**config.mk**
```make
export PLATFORM = ihp-sg13g2
export DESIGN_NAME = decode_queue_ctrl
export DESIGN_NICKNAME = d
export VERILOG_FILES = /design/src/rtl/ctrl_pkg.sv /design/src/rtl/inst_decoder.sv /design/src/rtl/decode_queue_ctrl.sv
export SDC_FILE = /design/constraint.sdc
export NUM_CORES = 1
export LEC_CHECK = 0
export BUFFER_PORTS_ARGS = -buffer_cell sg13g2_buf_2
export CORE_MARGIN = 17
export CORE_UTILIZATION = 30
export CTS_BUF_LIST = sg13g2_buf_16
export DETAILED_ROUTE_END_ITERATION = 16
export SETUP_SLACK_MARGIN = 0.05
export SYNTH_ARGS = -nofsm -noshare
export SYNTH_HDL_FRONTEND = slang
export SYNTH_HIERARCHICAL = 1
export SYNTH_SLANG_ARGS = --single-unit
```
**constraint.sdc**
```tcl
create_clock -name clk -period 3.6 [get_ports clk]
set_input_delay 0.72 -clock clk [delete_from_list [all_inputs] [get_ports clk]]
set_output_delay 0.72 -clock clk [all_outputs]
set_load 0.01 [all_outputs]
```
**src/rtl/ctrl_pkg.sv**
```systemverilog
// Shared decode constants, the control bundle carried through the decode queue,
// and the issue-state encoding.
package ctrl_pkg;

    localparam logic [6:0] OPC_LOAD    = 7'b0000011;
    localparam logic [6:0] OPC_FL      = 7'b0000111;
    localparam logic [6:0] OPC_FENCE   = 7'b0001111;
    localparam logic [6:0] OPC_OP_IMM  = 7'b0010011;
    localparam logic [6:0] OPC_AUIPC   = 7'b0010111;
    localparam logic [6:0] OPC_STORE   = 7'b0100011;
    localparam logic [6:0] OPC_FS      = 7'b0100111;
    localparam logic [6:0] OPC_OP      = 7'b0110011;
    localparam logic [6:0] OPC_LUI     = 7'b0110111;
    localparam logic [6:0] OPC_FMADD   = 7'b1000011;
    localparam logic [6:0] OPC_FMSUB   = 7'b1000111;
    localparam logic [6:0] OPC_FNMSUB  = 7'b1001011;
    localparam logic [6:0] OPC_FNMADD  = 7'b1001111;
    localparam logic [6:0] OPC_FOTHER  = 7'b1010011;
    localparam logic [6:0] OPC_BRANCH  = 7'b1100011;
    localparam logic [6:0] OPC_JALR    = 7'b1100111;
    localparam logic [6:0] OPC_JAL     = 7'b1101111;
    localparam logic [6:0] OPC_SYSTEM  = 7'b1110011;

    localparam logic [4:0] ALU_ADD   = 5'd0;
    localparam logic [4:0] ALU_SUB   = 5'd1;
    localparam logic [4:0] ALU_SLL   = 5'd2;
    localparam logic [4:0] ALU_SLT   = 5'd3;
    localparam logic [4:0] ALU_SLTU  = 5'd4;
    localparam logic [4:0] ALU_XOR   = 5'd5;
    localparam logic [4:0] ALU_SRL   = 5'd6;
    localparam logic [4:0] ALU_SRA   = 5'd7;
    localparam logic [4:0] ALU_OR    = 5'd8;
    localparam logic [4:0] ALU_AND   = 5'd9;
    localparam logic [4:0] ALU_EQ    = 5'd10;
    localparam logic [4:0] ALU_PASSB = 5'd11;
    localparam logic [4:0] ALU_FP    = 5'd12;

    localparam logic [1:0] IMM_I = 2'd0;
    localparam logic [1:0] IMM_S = 2'd1;
    localparam logic [1:0] IMM_B = 2'd2;
    localparam logic [1:0] IMM_U = 2'd3;

    localparam logic [1:0] PC_KIND_PLUS4  = 2'd0;
    localparam logic [1:0] PC_KIND_BRANCH = 2'd1;
    localparam logic [1:0] PC_KIND_JAL    = 2'd2;
    localparam logic [1:0] PC_KIND_JALR   = 2'd3;

    typedef struct packed {
        logic       reg_write;
        logic       mem_read;
        logic       mem_write;
        logic [4:0] alu_op;
        logic       has_imm;
        logic [1:0] imm_type;
        logic [1:0] pc_kind;
        logic       is_load;
        logic       is_store;
        logic       is_branch;
        logic       is_jump;
        logic       is_system;
        logic       is_fence;
        logic       illegal;
        logic [2:0] br_funct3;
        logic       has_rs1;
        logic       has_rs2;
        logic       has_rs3;
        logic [4:0] rd;
        logic [4:0] rs1;
        logic [4:0] rs2;
        logic [4:0] rs3;
    } ctrl_t;

    typedef enum logic [1:0] {ST_RUN, ST_SERIAL, ST_HALT} fsm_t;

    // alt selects SUB/SRA (inst[30]) where the funct3 slot has two flavours.
    function automatic logic [4:0] alu_of(input logic [2:0] funct3, input logic alt);
        case (funct3)
            3'b000:  return alt ? ALU_SUB : ALU_ADD;
            3'b001:  return ALU_SLL;
            3'b010:  return ALU_SLT;
            3'b011:  return ALU_SLTU;
            3'b100:  return ALU_XOR;
            3'b101:  return alt ? ALU_SRA : ALU_SRL;
            3'b110:  return ALU_OR;
            default: return ALU_AND;
        endcase
    endfunction

endpackage

```
**src/rtl/inst_decoder.sv**
```systemverilog
// Combinational instruction -> control bundle decoder used at enqueue time.
// Illegal encodings collapse to an all-zero bundle with only illegal set.
module inst_decoder
    import ctrl_pkg::*;
#(
    parameter int INST_WIDTH = 32,
    parameter bit ENABLE_FP  = 1'b1
) (
    input  logic [INST_WIDTH-1:0] inst,
    output ctrl_t                 ctrl
);

    logic [6:0] opc;
    logic [2:0] f3;
    logic [6:0] f7;
    ctrl_t      c;
    logic       bad;

    assign opc = inst[6:0];
    assign f3  = inst[14:12];
    assign f7  = inst[31:25];

    always_comb begin
        c         = '0;
        bad       = 1'b0;
        c.rd      = inst[11:7];
        c.rs1     = inst[19:15];
        c.rs2     = inst[24:20];
        c.rs3     = inst[31:27];
        c.has_rs1 = 1'b1;
        case (opc)
            OPC_LOAD: begin
                c.reg_write = 1'b1; c.mem_read = 1'b1; c.is_load = 1'b1;
                c.has_imm = 1'b1; c.imm_type = IMM_I;
            end
            OPC_STORE: begin
                c.mem_write = 1'b1; c.is_store = 1'b1; c.has_rs2 = 1'b1;
                c.has_imm = 1'b1; c.imm_type = IMM_S;
            end
            OPC_BRANCH: begin
                c.pc_kind = PC_KIND_BRANCH; c.alu_op = ALU_EQ; c.br_funct3 = f3;
                c.is_branch = 1'b1; c.has_rs2 = 1'b1; c.has_imm = 1'b1; c.imm_type = IMM_B;
            end
            OPC_JAL: begin
                c.reg_write = 1'b1; c.pc_kind = PC_KIND_JAL; c.is_jump = 1'b1; c.has_rs1 = 1'b0;
            end
            OPC_JALR: begin
                c.reg_write = 1'b1; c.pc_kind = PC_KIND_JALR; c.is_jump = 1'b1;
                c.has_imm = 1'b1; c.imm_type = IMM_I;
            end
            OPC_LUI: begin
                c.reg_write = 1'b1; c.alu_op = ALU_PASSB; c.has_rs1 = 1'b0;
                c.has_imm = 1'b1; c.imm_type = IMM_U;
            end
            OPC_AUIPC: begin
                c.reg_write = 1'b1; c.has_rs1 = 1'b0; c.has_imm = 1'b1; c.imm_type = IMM_U;
            end
            OPC_OP_IMM: begin
                c.reg_write = 1'b1; c.has_imm = 1'b1; c.imm_type = IMM_I;
                c.alu_op = alu_of(f3, inst[30] && (f3 == 3'b101));
                if (f3 == 3'b001 && f7 != 7'h00) bad = 1'b1;
                if (f3 == 3'b101 && f7 != 7'h00 && f7 != 7'h20) bad = 1'b1;
            end
            OPC_OP: begin
                c.reg_write = 1'b1; c.has_rs2 = 1'b1; c.alu_op = alu_of(f3, inst[30]);
                if (f7 != 7'h00 && f7 != 7'h20) bad = 1'b1;
                if (f7 == 7'h20 && f3 != 3'b000 && f3 != 3'b101) bad = 1'b1;
            end
            OPC_FENCE: begin
                c.is_fence = 1'b1; c.has_rs1 = 1'b0;
            end
            OPC_SYSTEM: begin
                c.is_system = 1'b1; c.reg_write = (f3 != 3'b000);
                if (f3 == 3'b000 || f3[2]) c.has_rs1 = 1'b0;
            end
            OPC_FL: begin
                bad = !ENABLE_FP;
                c.reg_write = 1'b1; c.mem_read = 1'b1; c.is_load = 1'b1;
                c.has_imm = 1'b1; c.imm_type = IMM_I;
            end
            OPC_FS: begin
                bad = !ENABLE_FP;
                c.mem_write = 1'b1; c.is_store = 1'b1; c.has_rs2 = 1'b1;
                c.has_imm = 1'b1; c.imm_type = IMM_S;
            end
            OPC_FOTHER: begin
                bad = !ENABLE_FP;
                c.reg_write = 1'b1; c.alu_op = ALU_FP; c.has_rs2 = !inst[30];
            end
            OPC_FMADD, OPC_FMSUB, OPC_FNMSUB, OPC_FNMADD: begin
                bad = !ENABLE_FP;
                c.reg_write = 1'b1; c.alu_op = ALU_FP; c.has_rs2 = 1'b1; c.has_rs3 = ENABLE_FP;
            end
            default: bad = 1'b1;
        endcase
        if (inst[1:0] != 2'b11) bad = 1'b1;
        if (bad) begin
            c         = '0;
            c.illegal = 1'b1;
        end
    end

    assign ctrl = c;

endmodule

```
**src/rtl/decode_queue_ctrl.sv**
```systemverilog
// ID-stage decode queue: decodes at enqueue, buffers bundles, and issues to EX
// under load-use interlock, FENCE/SYSTEM serialisation and an illegal-instruction halt.
module decode_queue_ctrl
    import ctrl_pkg::*;
#(
    parameter int INST_WIDTH = 32,
    parameter int PC_WIDTH   = 32,
    parameter int BUF_DEPTH  = 2,
    parameter bit ENABLE_FP  = 1'b1,
    parameter int CNT_WIDTH  = 16
) (
    input  logic                  clk,
    input  logic                  rst,
    input  logic                  in_valid,
    output logic                  in_ready,
    input  logic [INST_WIDTH-1:0] in_inst,
    input  logic [PC_WIDTH-1:0]   in_pc,
    input  logic                  flush,
    input  logic                  ex_load_valid,
    input  logic [4:0]            ex_load_rd,
    input  logic                  pipe_empty,
    output logic                  out_valid,
    input  logic                  out_ready,
    output ctrl_t                 out_ctrl,
    output logic [PC_WIDTH-1:0]   out_pc,
    output logic [INST_WIDTH-1:0] out_inst,
    output logic                  load_use_stall,
    output logic [CNT_WIDTH-1:0]  stall_cycles
);

    localparam int PTR_W = $clog2(BUF_DEPTH);
    localparam int CNT_W = PTR_W + 1;
    localparam logic [CNT_W-1:0] DEPTH_C = CNT_W'(BUF_DEPTH);

    typedef struct packed {
        ctrl_t                 ctrl;
        logic [PC_WIDTH-1:0]   pc;
        logic [INST_WIDTH-1:0] inst;
    } entry_t;

    entry_t               mem [BUF_DEPTH];
    logic [PTR_W-1:0]     wr_ptr_reg, rd_ptr_reg;
    logic [CNT_W-1:0]     count_reg;
    fsm_t                 state_reg, state_next;
    logic [CNT_WIDTH-1:0] stall_cnt_reg;
    ctrl_t                dec_ctrl;
    entry_t               head;
    logic                 head_valid, head_serial, hazard, push, pop;

    inst_decoder #(.INST_WIDTH(INST_WIDTH), .ENABLE_FP(ENABLE_FP)) u_dec (
        .inst (in_inst),
        .ctrl (dec_ctrl)
    );

    assign head        = mem[rd_ptr_reg];
    assign head_valid  = (count_reg != '0);
    assign head_serial = head.ctrl.is_system || head.ctrl.is_fence;
    // Register-index match only; int and FP files are deliberately not distinguished.
    assign hazard = head_valid && ex_load_valid && (ex_load_rd != 5'd0) &&
                    ((head.ctrl.has_rs1 && head.ctrl.rs1 == ex_load_rd) ||
                     (head.ctrl.has_rs2 && head.ctrl.rs2 == ex_load_rd) ||
                     (head.ctrl.has_rs3 && head.ctrl.rs3 == ex_load_rd));

    assign in_ready = (count_reg < DEPTH_C) && (state_reg != ST_HALT);
    assign push     = in_valid && in_ready && !flush;
    assign pop      = out_valid && out_ready && !flush;

    always_ff @(posedge clk) begin
        if (push) mem[wr_ptr_reg] <= '{ctrl: dec_ctrl, pc: in_pc, inst: in_inst};
    end

    always_ff @(posedge clk or posedge rst) begin
        if (rst) begin
            wr_ptr_reg <= '0;
            rd_ptr_reg <= '0;
            count_reg  <= '0;
        end else if (flush) begin
            wr_ptr_reg <= '0;
            rd_ptr_reg <= '0;
            count_reg  <= '0;
        end else begin
            if (push) wr_ptr_reg <= wr_ptr_reg + PTR_W'(1);
            if (pop)  rd_ptr_reg <= rd_ptr_reg + PTR_W'(1);
            case ({push, pop})
                2'b10:   count_reg <= count_reg + CNT_W'(1);
                2'b01:   count_reg <= count_reg - CNT_W'(1);
                default: count_reg <= count_reg;
            endcase
        end
    end

    always_ff @(posedge clk or posedge rst) begin
        if (rst) state_reg <= ST_RUN;
        else     state_reg <= state_next;
    end

    always_comb begin
        state_next = state_reg;
        case (state_reg)
            ST_RUN: begin
                if (pop && head.ctrl.illegal)           state_next = ST_HALT;
                else if (head_valid && head_serial && !pop) state_next = ST_SERIAL;
            end
            ST_SERIAL: if (pop) state_next = ST_RUN;
            ST_HALT:   state_next = ST_HALT;
            default:   state_next = ST_RUN;
        endcase
        if (flush) state_next = ST_RUN;
    end

    always_comb begin
        out_valid      = 1'b0;
        load_use_stall = 1'b0;
        if (head_valid && state_reg != ST_HALT) begin
            load_use_stall = hazard;
            out_valid      = !hazard && (!head_serial || pipe_empty);
        end
    end

    assign out_ctrl = head_valid ? head.ctrl : '0;
    assign out_pc   = head_valid ? head.pc   : '0;
    assign out_inst = head_valid ? head.inst : '0;

    always_ff @(posedge clk or posedge rst) begin
        if (rst)                                   stall_cnt_reg <= '0;
        else if (load_use_stall && stall_cnt_reg != '1) stall_cnt_reg <= stall_cnt_reg + CNT_WIDTH'(1);
    end

    assign stall_cycles = stall_cnt_reg;

endmodule

```
# After elaboration in Yosys (flattened, before gate mapping)
# Memories as Yosys holds them, arrays and structs flattened.
# Cells that the tools add are included.
# word_totals
register_bits	22
mem_bits_rw	220
input_bits	76
out_inout_bits	129
mem_count	1
# op_classes
addsub	5
order_cmp	1
eq_ne	39
n_mux	46
reduce_logical	55
# mem_list
name	words	width	rd	rd_ports_with_merged_regs	wr	line_no	source
mem	2	110	1	0	1	decode_queue_ctrl.sv:41	entry_t mem [BUF_DEPTH];
# op_table
operator	count
$mux W46	2
$pmux W5 S7	2
$mux W32	2
$eq A7 B7 Y1 const B	9
$eq A7 B6 Y1 const B	5
$mux W1	25
$pmux W5 S5	1
$logic_and A1 B1 Y1	24
$add A16 B1 Y16 const B	1
$ne A16 B16 Y1 const B	1
$reduce_or A16 Y1	1
$eq A5 B5 Y1	3
$eq A7 B5 Y1 const B	2
$reduce_or A13 Y1	1
$pmux W2 S3	2
$pmux W3 S4	1
$reduce_or A4 Y1	3
$mux W2	5
$eq A3 B3 Y1 const B	3
$reduce_or A2 Y1	4
$reduce_or A8 Y1	1
$eq A7 B2 Y1 const B	1
$eq A7 B3 Y1 const B	1
$eq A7 B4 Y1 const B	1
other kinds (26)	45

# Depth between registers and ports, before layout
# An unclocked memory read counts as a cell.
# logic_depth
word_depth	17
depth_mapped	11

# By module
# The synthesis kept the hierarchy.
# modules_own_cells
mod	n_inst	cells_each	area_per_inst_um2
decode_queue_ctrl	1	969	20602.3
inst_decoder	1	166	1638.3

# Least setup slack after synthesis
# OpenSTA, ideal clock, no wires.
# synth_timing
kind	input-to-output
from	input port ex_load_rd[4]
to	output port load_use_stall
arrival_time_ns	1.536
t_required_ns	2.880
setup_slack_ns	1.344
stages	8
cell_sequence	buf_2 > nor4_1 > a21o_1 > nor3_1 > a22oi_1 > a21oi_2 > buf_8 > buf_8
# synth_between
elab_chain_cells	6
elab_cells_between_ends	12
# synth_lines
item	line_no	source
start, declared	decode_queue_ctrl.sv:20	input logic [4:0] ex_load_rd,
$eq A5 B5 Y1, on equally long branches	decode_queue_ctrl.sv:60, decode_queue_ctrl.sv:61	
$logic_and A1 B1 Y1, on equally long branches	decode_queue_ctrl.sv:60, decode_queue_ctrl.sv:61	
$logic_or A1 B1 Y1	decode_queue_ctrl.sv:60	((head.ctrl.has_rs1 && head.ctrl.rs1 == ex_load_rd) ||
$logic_or A1 B1 Y1	decode_queue_ctrl.sv:61	(head.ctrl.has_rs2 && head.ctrl.rs2 == ex_load_rd) ||
$logic_and A1 B1 Y1 (*)	decode_queue_ctrl.sv:59	assign hazard = head_valid && ex_load_valid && (ex_load_rd != 5'd0) &&
$mux W1 (*)	decode_queue_ctrl.sv:114	if (head_valid && state_reg != ST_HALT) begin
end, declared	decode_queue_ctrl.sv:27	output logic load_use_stall,
# Mark *: on every way between the ends. The rest lies on a longest branch, timed or not.

# Final worst setup path
# layout_timing
from	register rd_ptr_reg
to	output port out_inst[5]
# layout_between
elab_chain_cells	2
# layout_lines
item	line_no	source
start, declared	decode_queue_ctrl.sv:42	logic [PTR_W-1:0] wr_ptr_reg, rd_ptr_reg;
start signal, assigned	decode_queue_ctrl.sv:83	if (pop) rd_ptr_reg <= rd_ptr_reg + PTR_W'(1);
$mem_v2 Z2 W110	-	
$mux W32	decode_queue_ctrl.sv:122	assign out_inst = head_valid ? head.inst : '0;
end, declared	decode_queue_ctrl.sv:26	output logic [INST_WIDTH-1:0] out_inst,
# No other way between the ends.

==> flow_summary.toml <==
[timing]
layout_min_cycle_time_ps = 2740
tns_ps = 0
drv_fanout = 0
finalSetupViolations = 0
slew_violations = 0
fin_ws_ps = 855
finalCritPeriodShare = 0.762
slew-limit-headroom = 0.802
worst_pin_slew_ps = 497
whs_ps = 263
rsz0062_at_grt = "false"
hold_violations = 0
clock_skew_ps = 5.21
max_freq_mhz = 364

[global_route]
grt_pass1_vias = 9694
track_usage = 0.0643
grt_max_degree = 9
grt_pass1_wl_mm = 70.5
grt_overflow_total = 0
antenna_found_initial = 0

[yosys]
yosys.area.top_type_share = 0.533
synth-simple-area-share = 0.144
avgSynthCellArea_sq_um = 19.6
synth.area.mux_share = 0.191
synth_comb_area_leader = "multiplexers"
yosys_warnings = 4
ys_top_cells_by_area = "dfrbpq_1 (53%), mux2_1 (19%), a21oi_1 (4.2%)"
ys_ff_latch = 242
synthesis.instances = 1135
ys_types = 34
synth_xor_area_frac = 0.0241
syn_area_sq_mm = 0.0222
yosysTopAreaCell = "dfrbpq_1"
ys_seq_area_frac = 0.533
synth_compound_area_frac = 0.0590

[floorplan]
die_x_um = 306
coreArea_sq_mm = 0.0729
io_pins = 205
rows = 71
die_area_sq_mm = 0.0938
taps = 0
die_h_um = 306
initial_core_util = 0.305

[min_path]
hold_path.class = "register to register"

[clock_tree]
cts-htree-levels = 3
cts_num_sinks = 242
clk_pin_slew_ps = 20
cts_setup_buffers = 0
clockBufferDepth = 3
cts_buffers = 40
cts-hold-fix-buffers = 0
clk_latency_ps = 260
ctsResizeCount = 0
cts_tree = "done"
cts-root-buf = "buf_16"

[worst_setup_path]
critPathRequiredTime_ps = 2880
crit_fanout = 8
slowest_stage = "buf_1"
start_kind = "register"
endpoint_kind = "output port"
path_class = "register to output port"
critical_path_buf_inv_count = 8
crit_arrival_ps = 2020
cp_common_cell = "buf_1"
critPathMaxStageDelay_ps = 220
critical-path-top-delay-family = "buffers and inverters"
cp_cell_sequence = "buf_1, buf_1, buf_1, buf_1, buf_1, buf_1, buf_1, nand2_1, a21oi_1, buf_2"

[layout]
nets = 1698
layout.area.seq_sq_mm = 0.0119
drive_gt1_frac = 0.164
nFillCells = 4543
layout_common_cells = "dfrbpq_1 (242), mux2_1 (234), tiehi (220)"
fin_util = 0.378
top_register = "mem"
synthToLayoutAreaGrowth_pct = 23.8
design_area_sq_mm = 0.0275
diodes = 0
largest_reg_flops = 220
multiInputGateArea_sq_mm = 0.00931
layout_commonest_cell = "dfrbpq_1"

[routing]
wl_metal3_mm = 22.2
drtPass1Iterations = 4
wl_metal2_mm = 23.9
vias = 8911
first_iter_violations = 370
ant_nets = 0
wl_per_cell_um = 28.9
viasPerCell = 5.49
top_layer = "Metal5"
route.metal4.wl_um = 788
drc = 0
totalWireLength_mm = 46.9

[power]
powerDensity_mw_per_mm2 = 361
vdd_ir_drop_max_mv = 5.60
leakage_nw = 3000

[placement]
place_congestion = 0.520
post-place-ws_ps = 1080
placed_cell_area_sq_mm = 0.0256
port_buffers = 204
hpwlAfterDp_mm = 37.3

[status]
outcome = "completed"

[job]
drv_cap = 0
-- synthesized netlist by cell type, drive strengths merged --
cell type,n
buf,90
nor2,27
and2,24
and4,2
nand2b,102
dfrbpq,242
xor2,10
or4,1
nand4,8
and3,3
or2,3
tielo,1
nand3,15
nand3b,4
o21ai,10
nand2,115
tiehi,1
mux2,234
inv,32
xnor2,27
a21oi,105
a21o,3
a22oi,10
nor2b,15
a221oi,8
nor4,9
nor3,34
-- power by group --
part / total, mW / switching, mW / internal (mW)
logic: 2.20 / 1.05 / 1.15
clock network: 2.56 / 0.857 / 1.70
registers: 5.17 / 0.310 / 4.86
total: 9.93 / 2.22 / 7.71
-- worst reg2reg max path: stages (launching register included) --
cell      delay (ps)
dfrbpq_1         210
buf_1            190
buf_1            220
mux2_1           230
xor2_1           110
nor4_2           140
nand3_1          180
a21oi_2          250
buf_1            200
buf_1            170
nand4_1          150
xnor2_1          110
-- logic make-up (layout without fill, tap and decap cells) --
logic type	after synthesis	count (layout)
flip-flops	242	242
other	2	221
AND/OR/NAND/NOR	362	362
multiplexers	234	234
buffers and inverters	122	391
AO/OA/AOI/OAI	136	136
XOR/XNOR	37	37
-- through the flow --
step	cells	power, mW
finish	1623	9.93
global route	1623	10.4
CTS	1623	9.99
detailed placement	1580	7.42
global placement	1580	7.36
floorplan	1354	6.63
-- final timing paths --
check / start / to / slack, ps / cells past startpoint
min: state_reg[1] / state_reg[0] / 260 / 1
max reg2reg: rd_ptr_reg / stall_cycles[8] / 1330 / 11
min in group asynchronous: rst / stall_cycles[2] / 860 / 2
max: rd_ptr_reg / out_inst[5] / 860 / 10
max in group asynchronous: rst / stall_cycles[12] / 2120 / 4
min reg2reg: state_reg[1] / state_reg[0] / 260 / 1
-- cell type report --
| cell class | count | share of cell area |
|---|---|---|
| clock inverter | 1 | 0.000198 |
| clock buffer | 42 | 0.0692 |
| inverter | 32 | 0.00633 |
| tie | 221 | 0.0583 |
| multi-input combinational | 769 | 0.338 |
| timing repair buffer | 316 | 0.0973 |
| sequential | 242 | 0.431 |
-- metal layers --
layer,up-vias,GRT usage
Metal2,3982,0.151
Metal5,-,0
Metal3,124,0.110
Metal4,2,0
Metal1,4803,-
Note: power is estimated with default switching activity, not from simulation.
